**config.mk**
```make
export PLATFORM = asap7
export DESIGN_NAME = uart_tx_frame_ctrl
export DESIGN_NICKNAME = d
export VERILOG_FILES = /design/src/rtl/uart_tx_pkg.sv /design/src/rtl/uart_tx_frame_ctrl_parity_calc.sv /design/src/rtl/uart_tx_frame_ctrl.sv
export SDC_FILE = /design/constraint.sdc
export NUM_CORES = 1
export LEC_CHECK = 0
export BUFFER_PORTS_ARGS = -buffer_cell BUFx2_ASAP7_75t_R
export CORE_ASPECT_RATIO = 0.9
export CORE_UTILIZATION = 25
export CORNER = TC
export CTS_CLUSTER_SIZE = 20
export DETAILED_ROUTE_END_ITERATION = 10
export GPL_TIMING_DRIVEN = 0
export SLEW_MARGIN = 15
export SYNTH_ARGS = -nofsm -noshare
export SYNTH_HDL_FRONTEND = slang
export SYNTH_SLANG_ARGS = --single-unit
export TNS_END_PERCENT = 50
```
**constraint.sdc**
```tcl
# times in ps, capacitances in fF
create_clock -name CLK -period 267 [get_ports CLK]
set_input_delay 40.05 -clock CLK [delete_from_list [all_inputs] [get_ports CLK]]
set_output_delay 40.05 -clock CLK [all_outputs]
set_load 3 [all_outputs]
```
**src/rtl/uart_tx_pkg.sv**
```systemverilog
// Shared definitions for the UART transmit path: FSM encoding and line/parity levels.
package uart_tx_pkg;

  localparam logic [2:0] IDLE   = 3'd0;
  localparam logic [2:0] START  = 3'd1;
  localparam logic [2:0] DATA   = 3'd2;
  localparam logic [2:0] PARITY = 3'd3;
  localparam logic [2:0] STOP   = 3'd4;

  typedef enum logic [2:0] {
    S_IDLE   = IDLE,
    S_START  = START,
    S_DATA   = DATA,
    S_PARITY = PARITY,
    S_STOP   = STOP
  } state_t;

  localparam logic PAR_EVEN    = 1'b0;
  localparam logic PAR_ODD     = 1'b1;
  localparam logic IDLE_LEVEL  = 1'b1;
  localparam logic START_LEVEL = 1'b0;

endpackage

```
**src/rtl/uart_tx_frame_ctrl_parity_calc.sv**
```systemverilog
// Combinational parity generator: even parity when typ is PAR_EVEN, odd when PAR_ODD.
module parity_calc
  import uart_tx_pkg::*;
#(
  parameter int DATA_WIDTH = 8
) (
  input  logic [DATA_WIDTH-1:0] data,
  input  logic                  typ,
  output logic                  par_bit
);

  assign par_bit = (^data) ^ (typ == PAR_ODD);

endmodule

```
**src/rtl/uart_tx_frame_ctrl.sv**
```systemverilog
// UART TX frame controller: latches a word, sequences START/DATA/PARITY/STOP,
// hands the data phase to the serializer and aborts a stalled serializer.
module uart_tx_frame_ctrl
  import uart_tx_pkg::*;
#(
  parameter int DATA_WIDTH  = 8,
  parameter int WDOG_CYCLES = DATA_WIDTH + 2
) (
  input  logic                  CLK,
  input  logic                  RST,
  input  logic [DATA_WIDTH-1:0] P_DATA,
  input  logic                  DATA_VALID,
  input  logic                  PAR_EN,
  input  logic                  PAR_TYP,
  input  logic                  ser_done,
  input  logic                  ser_data,
  output logic [DATA_WIDTH-1:0] ser_p_data,
  output logic                  ser_en,
  output logic                  TX_OUT,
  output logic                  busy,
  output logic                  frame_err
);

  localparam int WDOG_W = $clog2(WDOG_CYCLES + 1);
  localparam logic [WDOG_W-1:0] WDOG_LAST = WDOG_W'(WDOG_CYCLES - 1);

  state_t             state, state_nxt;
  logic [WDOG_W-1:0]  wdog;
  logic               par_en_q;
  logic               par_bit;
  logic               par_bit_calc;
  logic               accept;
  logic               wdog_expired;

  parity_calc #(.DATA_WIDTH(DATA_WIDTH)) u_parity_calc (
    .data    (P_DATA),
    .typ     (PAR_TYP),
    .par_bit (par_bit_calc)
  );

  // A new word is taken only between frames, so the latched word stays put mid-frame.
  assign accept       = DATA_VALID && (state == S_IDLE || state == S_STOP);
  assign wdog_expired = (state == S_DATA) && !ser_done && (wdog == WDOG_LAST);

  // NOTE: sequential state uses non-blocking assignments so every register
  // samples the pre-edge values of its peers.
  always_ff @(posedge CLK or posedge RST) begin
    if (RST) state <= S_IDLE;
    else     state <= state_nxt;
  end

  // NOTE: every output of this block gets a default first, so no path can infer a latch.
  always_comb begin
    state_nxt = state;
    unique case (state)
      S_IDLE:   if (accept) state_nxt = S_START;
      S_START:  state_nxt = S_DATA;
      S_DATA: begin
        if (ser_done)          state_nxt = par_en_q ? S_PARITY : S_STOP;
        else if (wdog_expired) state_nxt = S_STOP;
      end
      S_PARITY: state_nxt = S_STOP;
      S_STOP:   state_nxt = accept ? S_START : S_IDLE;
      default:  state_nxt = S_IDLE;
    endcase
  end

  // Line mux follows the registered state, so reset forces the idle level without a clock.
  always_comb begin
    TX_OUT = IDLE_LEVEL;
    unique case (state)
      S_IDLE:   TX_OUT = IDLE_LEVEL;
      S_START:  TX_OUT = START_LEVEL;
      S_DATA:   TX_OUT = ser_data;
      S_PARITY: TX_OUT = par_bit;
      S_STOP:   TX_OUT = IDLE_LEVEL;
      default:  TX_OUT = IDLE_LEVEL;
    endcase
  end

  assign busy   = (state != S_IDLE);
  assign ser_en = (state == S_START) || (state == S_DATA);

  always_ff @(posedge CLK or posedge RST) begin
    if (RST) begin
      ser_p_data <= '0;
      par_en_q   <= 1'b0;
      par_bit    <= 1'b0;
    end else if (accept) begin
      ser_p_data <= P_DATA;
      par_en_q   <= PAR_EN;
      par_bit    <= par_bit_calc;
    end
  end

  always_ff @(posedge CLK or posedge RST) begin
    if (RST) begin
      wdog      <= '0;
      frame_err <= 1'b0;
    end else begin
      if (state_nxt == S_START) wdog <= '0;
      else if (state == S_DATA) wdog <= wdog + 1'b1;
      frame_err <= wdog_expired;
    end
  end

endmodule

```
==> impl_metrics.yaml, run 1 <==
route:
  first_pass_iters: 2
  drc: 0
  drt_iter0_markers: 7
  viasPerCell: 4.81
  route.m3.wl_um: 110
  ant_nets: 0
  m2_length_um: 102
  wirelength_um: 256
  dr_wl_m4_um: 37
  wire_per_inst_um: 1.26
  vias: 977
sta:
  slew_viol_final: 0
  period_share_pct: 96.2
  timing.fmax_ghz: 3.89
  final-setup-viol-count: 0
  hold_viol: 0
  rsz0062_at_grt: "false"
  worst_slew_pin_slew_ps: 154
  setup_tns_ps: 0
  post-route-min-period_ps: 257
  setup_slack_ps: 10.0
  max-slew-margin-rel_pct: 51.8
  clock_skew_ps: 3.47
  fin_hold_ws_ps: 12.4
setup_path:
  cp-end-kind: "primary output"
  slowest_stage: "DFFASRHQNx1"
  worstPathCellList: "BUFx12, XOR2x2, AND2x2, BUFx3"
  crit_required_ps: 227
  worstPathMaxFanout: 9
  cpPeakStageDelay_ps: 65
  criticalPathCategory: "flip-flop to primary output"
  start_kind: "flip-flop"
  r2r_slack_ps: 18
  worstPathArrival_ps: 217
floorplanning:
  io_pins: 27
  start_util_pct: 26.3
  die-area_um2: 95.3
  rows: 26
  die_w_um: 10.2
  coreArea_um2: 57.2
  die_h_um: 9.36
global_route:
  gr-total-overflow: 0
  first_global_vias: 942
  track_usage_pct: 3.69
  grt_start_max_net_pins: 19
  grt_pass1_wl_um: 438
clock_tree:
  htreeDepth: 1
  cts_made_buffers: 3
  cts.path.max_buffers: 2
  cts_sinks: 18
  ctsRootBufferMaster: "BUFx2"
  clk_pin_slew_ps: 31
  cts_tree: "built"
  clkLatencyLatePin_ps: 45
synth:
  ys_ff_latch: 18
  ys_warn_count: 1
  netlist_area_um2: 15.1
  yosys-top-cells-area: "DFFASRHQNx1 (45%), OA21x2 (8.1%), NAND2x1 (5.8%)"
  synth_top_area_share_pct: 45.3
  avgSynthCellArea_um2: 0.151
  synthCells: 100
  yosys.area.top_type: "DFFASRHQNx1"
  ys_types: 30
  synth.yosys.seq_area_share_pct: 45.3
placed_design:
  gp_congestion: 0.516
  placement.cell_area_um2: 19.2
  dp_slack_ps: 27.6
  detailed_place_hpwl_um: 201
  io_buffers: 26
job:
  max_cap_violations: 0
power:
  pwr_density_cell_mw_per_mm2: 20200
  ir_worst_vdd_uv: 3650
  p_leak_nw: 14.1
layout:
  nets: 167
  area_growth_pct: 32.5
  seqCellArea_um2: 6.82
  n_antenna_cell: 0
  drive_gt1_share_pct: 47.7
  multi_input_area_um2: 6.65
  final_area_um2: 20.0
  fill_cells: 315
worst_hold_path:
  hp-class: "primary input to flip-flop"
status:
  status: "finished, final reports clean"
## worst max-delay path, delay by kind of cell, from the launching register on
family	cells	cell delay (ps)
flip-flops	1	65
buffers and inverters	2	52
AND/OR/NAND/NOR	1	21
XOR/XNOR	1	33
## layer usage
layer	global-route usage [%]	part of all wire (%)	vias up
M5	0.804	2.3	0
M6	0	0	0
M3	6.33	43	59
M4	3.03	14	11
M1	-	-	394
M2	8.14	40	513
M7	0	0	-
## registers in the layout (all words and copies together), names as in the netlist
| signal | cells |
|---|---|
| frame_err | 1 |
| ser_p_data | 8 |
| wdog | 4 |
| par_bit | 1 |
| state | 3 |
| par_en_q | 1 |
## placed cells by master (no fill, tap or decap), drive strengths merged
| cell type | n |
|---|---|
| AND3 | 2 |
| XNOR2 | 8 |
| OR2 | 1 |
| TIEHI | 18 |
| AND4 | 3 |
| BUF | 37 |
| AO21 | 3 |
| OAI22 | 1 |
| INV | 19 |
| NOR2 | 1 |
| OR5 | 1 |
| AND2 | 6 |
| NAND2 | 10 |
| OAI21 | 1 |
| AOI21 | 1 |
| XOR2 | 4 |
| OR3 | 2 |
| OA211 | 1 |
| DFFASRHQN | 18 |
| AO32 | 2 |
| OA21 | 12 |
## where the power goes
| group | internal [mW] | leakage [nW] | switching [mW] |
|---|---|---|---|
| sequential | 0.115 | 3.08 | 0.0274 |
| clock | 0.0241 | 0.443 | 0.0250 |
| combinational | 0.113 | 10.6 | 0.0981 |
| total | 0.252 | 14.1 | 0.150 |
## metrics by stage
step / std cells / util (%) / total power, mW
3_3_place_gp: 195 / 33.6 / 0.349
4_1_cts: 200 / 34.4 / 0.400
2_1_floorplan: 117 / - / 0.302
6_report: 203 / 34.9 / 0.403
3_5_place_dp: 195 / 33.6 / 0.349
5_1_grt: 203 / 34.9 / 0.420
## Yosys cell counts
cell	number
DFFASRHQNx1	18
INVx1	15
OA21x2	12
NAND2x1	10
AND2x2	5
XNOR2x1	4
XNOR2x2	4
XOR2x2	4
AO21x1	3
AND3x1	2
AND4x1	2
BUFx6f	2
INVx3	2
AND2x4	1
AND4x2	1
AO32x1	1
AO32x2	1
AOI21x1	1
BUFx12f	1
INVx4	1
INVx5	1
NOR2x1	1
OA211x2	1
OAI21x1	1
OAI22x1	1
OR2x2	1
OR3x1	1
OR3x2	1
OR5x1	1
TIEHIx1	1
## area by class of cell
class / instances / area share, %
Inverter: 19 / 4.97
Multi-Input combinational cell: 59 / 33.3
Clock buffer: 4 / 1.97
Timing Repair Buffer: 30 / 11.4
Tie cell: 18 / 3.94
Sequential cell: 18 / 34.2
Buffer: 3 / 2.63
Tap cell: 52 / 7.60
## cells by family after synthesis
family,Yosys count,synth area share [%]
compound gates,21,14.8
xor+xnor,12,13.2
buf+inv,22,10.3
flops,18,45.3
other cells,1,0.290
simple gates,26,16.2
## repair_timing
action,CTS,global route
setup buffers,1,3
resized for setup,0,3
hold buffers,0,0
endpoints found under the setup margin,2,2
## final timing paths
kind,startpoint,endpoint,cells after the start
max in group asynchronous,RST,ser_p_data[2],2
min,PAR_EN,par_en_q,2
min reg2reg,wdog[0],wdog[0],1
min in group asynchronous,RST,state[1],2
max,state[1],ser_en,4
max reg2reg,state[1],ser_p_data[5],7
No activity file was read; power rests on OpenSTA's default activity.
==> inputs of run 2 (changes only) <==
--- a/config.mk
+++ b/config.mk
@@ -12,6 +12,7 @@
 export CTS_CLUSTER_SIZE = 20
 export DETAILED_ROUTE_END_ITERATION = 10
 export GPL_TIMING_DRIVEN = 0
+export RECOVER_POWER = 50
 export SLEW_MARGIN = 15
 export SYNTH_ARGS = -nofsm -noshare
 export SYNTH_HDL_FRONTEND = slang
==> run 2 against run 1 <==
Against the previous run:
- cell count did not move
- via count unchanged
- fmax hardly changed
- setup slack is essentially flat
- highest routed layer unchanged
- largest power group unchanged
- critical endpoint unchanged
==> impl_metrics.yaml, run 2 (same netlist as run 1, synthesis figures left out) <==
power:
  pwr_density_cell_mw_per_mm2: 20200
  p_leak_nw: 14.1
  ir_worst_vdd_uv: 3640
  p_total_mw: 0.402
clock_tree:
  cts_tree: "built"
  htreeDepth: 1
  ctsRootBufferMaster: "BUFx2"
  hold_buffers: 0
  cts_made_buffers: 3
  clk_pin_slew_ps: 31
  cts.path.max_buffers: 2
  clkLatencyLatePin_ps: 45
  cts_sinks: 18
route:
  vias: 977
  drc: 0
  ant_nets: 0
  wirelength_um: 256
  wire_per_inst_um: 1.26
  first_pass_iters: 2
  viasPerCell: 4.81
  drt_iter0_markers: 7
placed_design:
  detailed_place_hpwl_um: 201
  gp_congestion: 0.516
  io_buffers: 26
  placedCellCount: 195
setup_path:
  r2r_slack_ps: 18
  slowest_stage: "DFFASRHQNx1"
  path_delay_family: "flip-flops"
  cp.buffers_inverters: 2
  crit_required_ps: 227
  worstPathArrival_ps: 217
  cp-end-kind: "primary output"
  criticalPathCategory: "flip-flop to primary output"
  worstPathCellList: "BUFx12, XOR2x2, AND2x2, BUFx3"
  cpPeakStageDelay_ps: 65
  rr_startpoint: "state[1]"
  worstPathMaxFanout: 9
  start_kind: "flip-flop"
  reg2reg_depth: 7
  reg2reg_to: "ser_p_data[5]"
floorplanning:
  die_h_um: 9.36
  io_pins: 27
  die_w_um: 10.2
  start_util_pct: 26.3
  die-area_um2: 95.3
  rows: 26
  coreArea_um2: 57.2
global_route:
  first_global_vias: 942
  gr-total-overflow: 0
  track_usage_pct: 3.69
  grt_start_max_net_pins: 19
  grt_pass1_wl_um: 438
layout:
  regMostFlops: "ser_p_data"
  top_regs: "ser_p_data (8), wdog (4), state (3)"
  instances_no_fill: 203
  final_common_cell: "BUFx2"
  drive_gt1_share_pct: 47.7
  mostFrequentLayoutCells: "BUFx2 (28), DFFASRHQNx1 (18), TIEHIx1 (18)"
  n_antenna_cell: 0
  nets: 167
  largest_reg_flops: 8
  area_growth_pct: 32.4
sta:
  clock_skew_ps: 3.47
  period_share_pct: 96.2
  rsz0062_at_grt: "false"
  final-setup-viol-count: 0
  timing.fmax_ghz: 3.89
  slew_viol_final: 0
  hold_viol: 0
  post-route-min-period_ps: 257
  worst_slew_pin_slew_ps: 154
  max-slew-margin-rel_pct: 51.8
  fin_hold_ws_ps: 12.4
  setup_tns_ps: 0
job:
  max_cap_violations: 0
worst_hold_path:
  hp-class: "primary input to flip-flop"
  hold_path_end: "par_en_q"
  hold_start: "PAR_EN"
  min_path_cells: 2
status:
  status: "finished, final reports clean"
-- run 2: worst max path at each step --
stage | from | end | cells past startpoint
2_1_floorplan | state[2] | wdog[3] | 5
5_1_grt | state[0] | TX_OUT | 4
3_5_place_dp | state[0] | ser_p_data[0] | 5
3_3_place_gp | state[0] | par_en_q | 5
6_report | state[1] | ser_en | 4
4_1_cts | state[1] | ser_en | 4
-- run 2: layer usage --
layer / global-route usage, % / wire [um]
M2: 8.14 / 102
M3: 6.33 / 110
M4: 3.03 / 37
M5: 0.804 / 6
M6: 0 / 0
M7: 0 / 0
-- run 2: metrics by stage --
stage / worst slack (ps) / area (um^2) / utilization [%]
after floorplan: 43.1 / 15.8 / -
after global placement: 28.4 / 19.2 / 33.6
after detailed placement: 27.6 / 19.2 / 33.6
after CTS: 1.33 / 19.7 / 34.4
after global routing: 1.23 / 19.9 / 34.8
final: 10.0 / 19.9 / 34.8
-- run 2: what timing repair did --
item | CTS | global route
setup endpoints to repair | 2 | 2
setup buffers | 1 | 3
resized for setup | 0 | 3
pin swaps | 0 | 0
-- run 2: where the power goes --
part	switching (mW)	internal, mW
sequential	0.0274	0.115
combinational	0.0981	0.113
clock	0.0250	0.0241
-- run 2: cell type report --
type,instances,area (um^2)
flip-flops and latches,18,6.82
multi-input cells,59,6.65
repair buffers,30,2.26
clock buffers,4,0.394
plain buffers,3,0.525
tie cells,18,0.787
inverters,19,0.991
well taps,52,1.52
fillers,316,37.3
==> inputs of run 3 (changes only) <==
--- a/config.mk
+++ b/config.mk
@@ -5,6 +5,7 @@
 export SDC_FILE = /design/constraint.sdc
 export NUM_CORES = 1
 export LEC_CHECK = 0
+export ABC_AREA = 1
 export BUFFER_PORTS_ARGS = -buffer_cell BUFx2_ASAP7_75t_R
 export CORE_ASPECT_RATIO = 0.9
 export CORE_UTILIZATION = 25
==> run 3 against run 2 <==
Against the previous run:
- via count is 8.2% higher
- register-to-register slack improved by 7 ps
- total power down 4.1%
- area after synthesis rose by 4.2%
- setup slack worse by 2.6 ps
- largest cell class is now multi-input gates
- largest power group unchanged
==> impl_metrics.yaml, run 3 <==
global_route:
  grt_start_max_net_pins: 19
  gr-total-overflow: 0
  grt_pass1_wl_um: 458
  track_usage_pct: 3.61
  first_global_vias: 1058
floorplanning:
  die_h_um: 9.52
  die-area_um2: 98.5
  coreArea_um2: 60.6
  die_w_um: 10.4
  io_pins: 27
  start_util_pct: 25.9
  rows: 27
clock_tree:
  clkLatencyLatePin_ps: 46
  cts_sinks: 18
  hold_buffers: 0
  cts_made_buffers: 3
  cts_tree: "built"
  htreeDepth: 1
  ctsRootBufferMaster: "BUFx2"
  cts.path.max_buffers: 2
  clk_pin_slew_ps: 32
placed_design:
  io_buffers: 26
  placedCellCount: 210
  gp_congestion: 0.526
  dp_slack_ps: 31.1
  placement.cell_area_um2: 19.9
  detailed_place_hpwl_um: 218
status:
  status: "finished, final reports clean"
layout:
  area_growth_pct: 31.0
  final_common_cell: "BUFx2"
  drive_gt1_share_pct: 35.8
  final_area_um2: 20.6
  nets: 178
  instances_no_fill: 216
  regMostFlops: "ser_p_data"
  mostFrequentLayoutCells: "BUFx2 (29), DFFASRHQNx1 (18), TIEHIx1 (18)"
  seqCellArea_um2: 6.82
  top_regs: "ser_p_data (8), wdog (4), state (3)"
  largest_reg_flops: 8
  final_util_pct: 33.9
  multi_input_area_um2: 7.58
  n_antenna_cell: 0
  fill_cells: 325
route:
  ant_nets: 0
  vias: 1057
  viasPerCell: 4.89
  wirelength_um: 274
  drc: 0
  first_pass_iters: 2
  drt_iter0_markers: 19
  wire_per_inst_um: 1.27
synth:
  yosys-top-cells-count: "DFFASRHQNx1 (18), INVx1 (18), AO21x1 (15), NOR2x1 (15), NAND2x1 (6)"
  synth.yosys.seq_area_share_pct: 43.5
  yosys-top-cells-area: "DFFASRHQNx1 (43%), AO21x1 (8.4%), NOR2x1 (8.4%)"
  synth_flop_cell: "DFFASRHQNx1"
  synth_top_area_share_pct: 43.5
  avgSynthCellArea_um2: 0.139
  yosys.area.top_type: "DFFASRHQNx1"
  synthCells: 113
  netlist_area_um2: 15.7
  ys_types: 27
  ys_ff_latch: 18
  ys_warn_count: 1
  async_flop_share_pct: 100
sta:
  slew_viol_final: 0
  clock_skew_ps: 4.04
  hold_viol: 0
  setup_slack_ps: 7.49
  fin_hold_ws_ps: 8.66
  final-setup-viol-count: 0
  max-slew-margin-rel_pct: 51.7
  setup_tns_ps: 0
  rsz0062_at_grt: "true"
  period_share_pct: 97.2
  timing.fmax_ghz: 3.85
  worst_slew_pin_slew_ps: 155
  post-route-min-period_ps: 260
setup_path:
  crit_required_ps: 227
  worstSetupEndpoint: "ser_en"
  r2r_slack_ps: 26
  worstPathArrival_ps: 219
  worstPathMaxFanout: 3
  cp-end-kind: "primary output"
  reg2reg_to: "wdog[2]"
  criticalPathCategory: "flip-flop to primary output"
  reg2reg_depth: 6
  timing.critical_path.from: "state[2]"
  start_kind: "flip-flop"
  rr_startpoint: "state[0]"
worst_hold_path:
  hp-class: "primary input to flip-flop"
power:
  pwr_density_cell_mw_per_mm2: 18800
  p_sw_mw: 0.157
  power.share.clock_pct: 12.7
  p_total_mw: 0.386
  p_leak_nw: 12.9
  ir_worst_vdd_uv: 2640
  p_int_mw: 0.229
  pwr-share-comb_pct: 52.7
  swShare_pct: 40.6
  p_seq_share_pct: 34.6
job:
  max_cap_violations: 0
run 3: worst max-delay path, stage by stage (launching register included):
cell,delay (ps)
DFFASRHQNx1,70
BUFx3,26
AND3x4,30
AO21x1,26
BUFx3,22
run 3: how the worst min path moves through the flow:
| stage | startpoint | slack [ps] | endpoint | depth (start not counted) |
|---|---|---|---|---|
| after detailed placement | PAR_EN | 65 | par_en_q | 2 |
| after global routing | PAR_EN | 8 | par_en_q | 2 |
| final | PAR_EN | 9 | par_en_q | 2 |
| after CTS | PAR_EN | 7 | par_en_q | 2 |
| after floorplan | PAR_EN | 48 | par_en_q | 1 |
| after global placement | PAR_EN | 65 | par_en_q | 2 |
run 3: timing repair:
action	in CTS	in global routing
endpoints found under the setup margin	2	2
setup buffers	1	1
gates resized for setup	1	2
run 3: cell families (layout without fill, tap and decap cells):
logic type | count (synthesis) | after routing | share of synthesized area, %
simple gates | 36 | 36 | 23.8
compound gates | 27 | 27 | 17.0
buf+inv | 24 | 56 | 8.27
flops | 18 | 18 | 43.5
xor+xnor | 7 | 7 | 7.16
other cells | 1 | 18 | 0.279
run 3: routing by layer:
layer  global-route usage (%)  share of wire, %  routed length [um]
M5                       1.67               5.5                  15
M2                       8.04                42                 114
M3                       6.51                45                 123
M4                       1.54               7.3                  20
M6                          0                 0                   0
M7                          0                 0                   0
run 3: layout make-up:
| cell class | instances | share of cell area, % |
|---|---|---|
| Clock buffer | 4 | 1.91 |
| Tap cell | 54 | 7.66 |
| Buffer | 3 | 1.49 |
| Sequential cell | 18 | 33.2 |
| Timing Repair Buffer | 28 | 10.1 |
| Tie cell | 18 | 3.83 |
| Multi-Input combinational cell | 70 | 36.9 |
| Inverter | 21 | 4.89 |
run 3: power groups by stage:
stage	Combinational, mW	Clock [mW]	Sequential (mW)
floorplan	0.150	0	0.133
global placement	0.194	0	0.137
detailed placement	0.195	0	0.137
CTS	0.199	0.0504	0.134
global route	0.215	0.0524	0.136
finish	0.203	0.0490	0.134
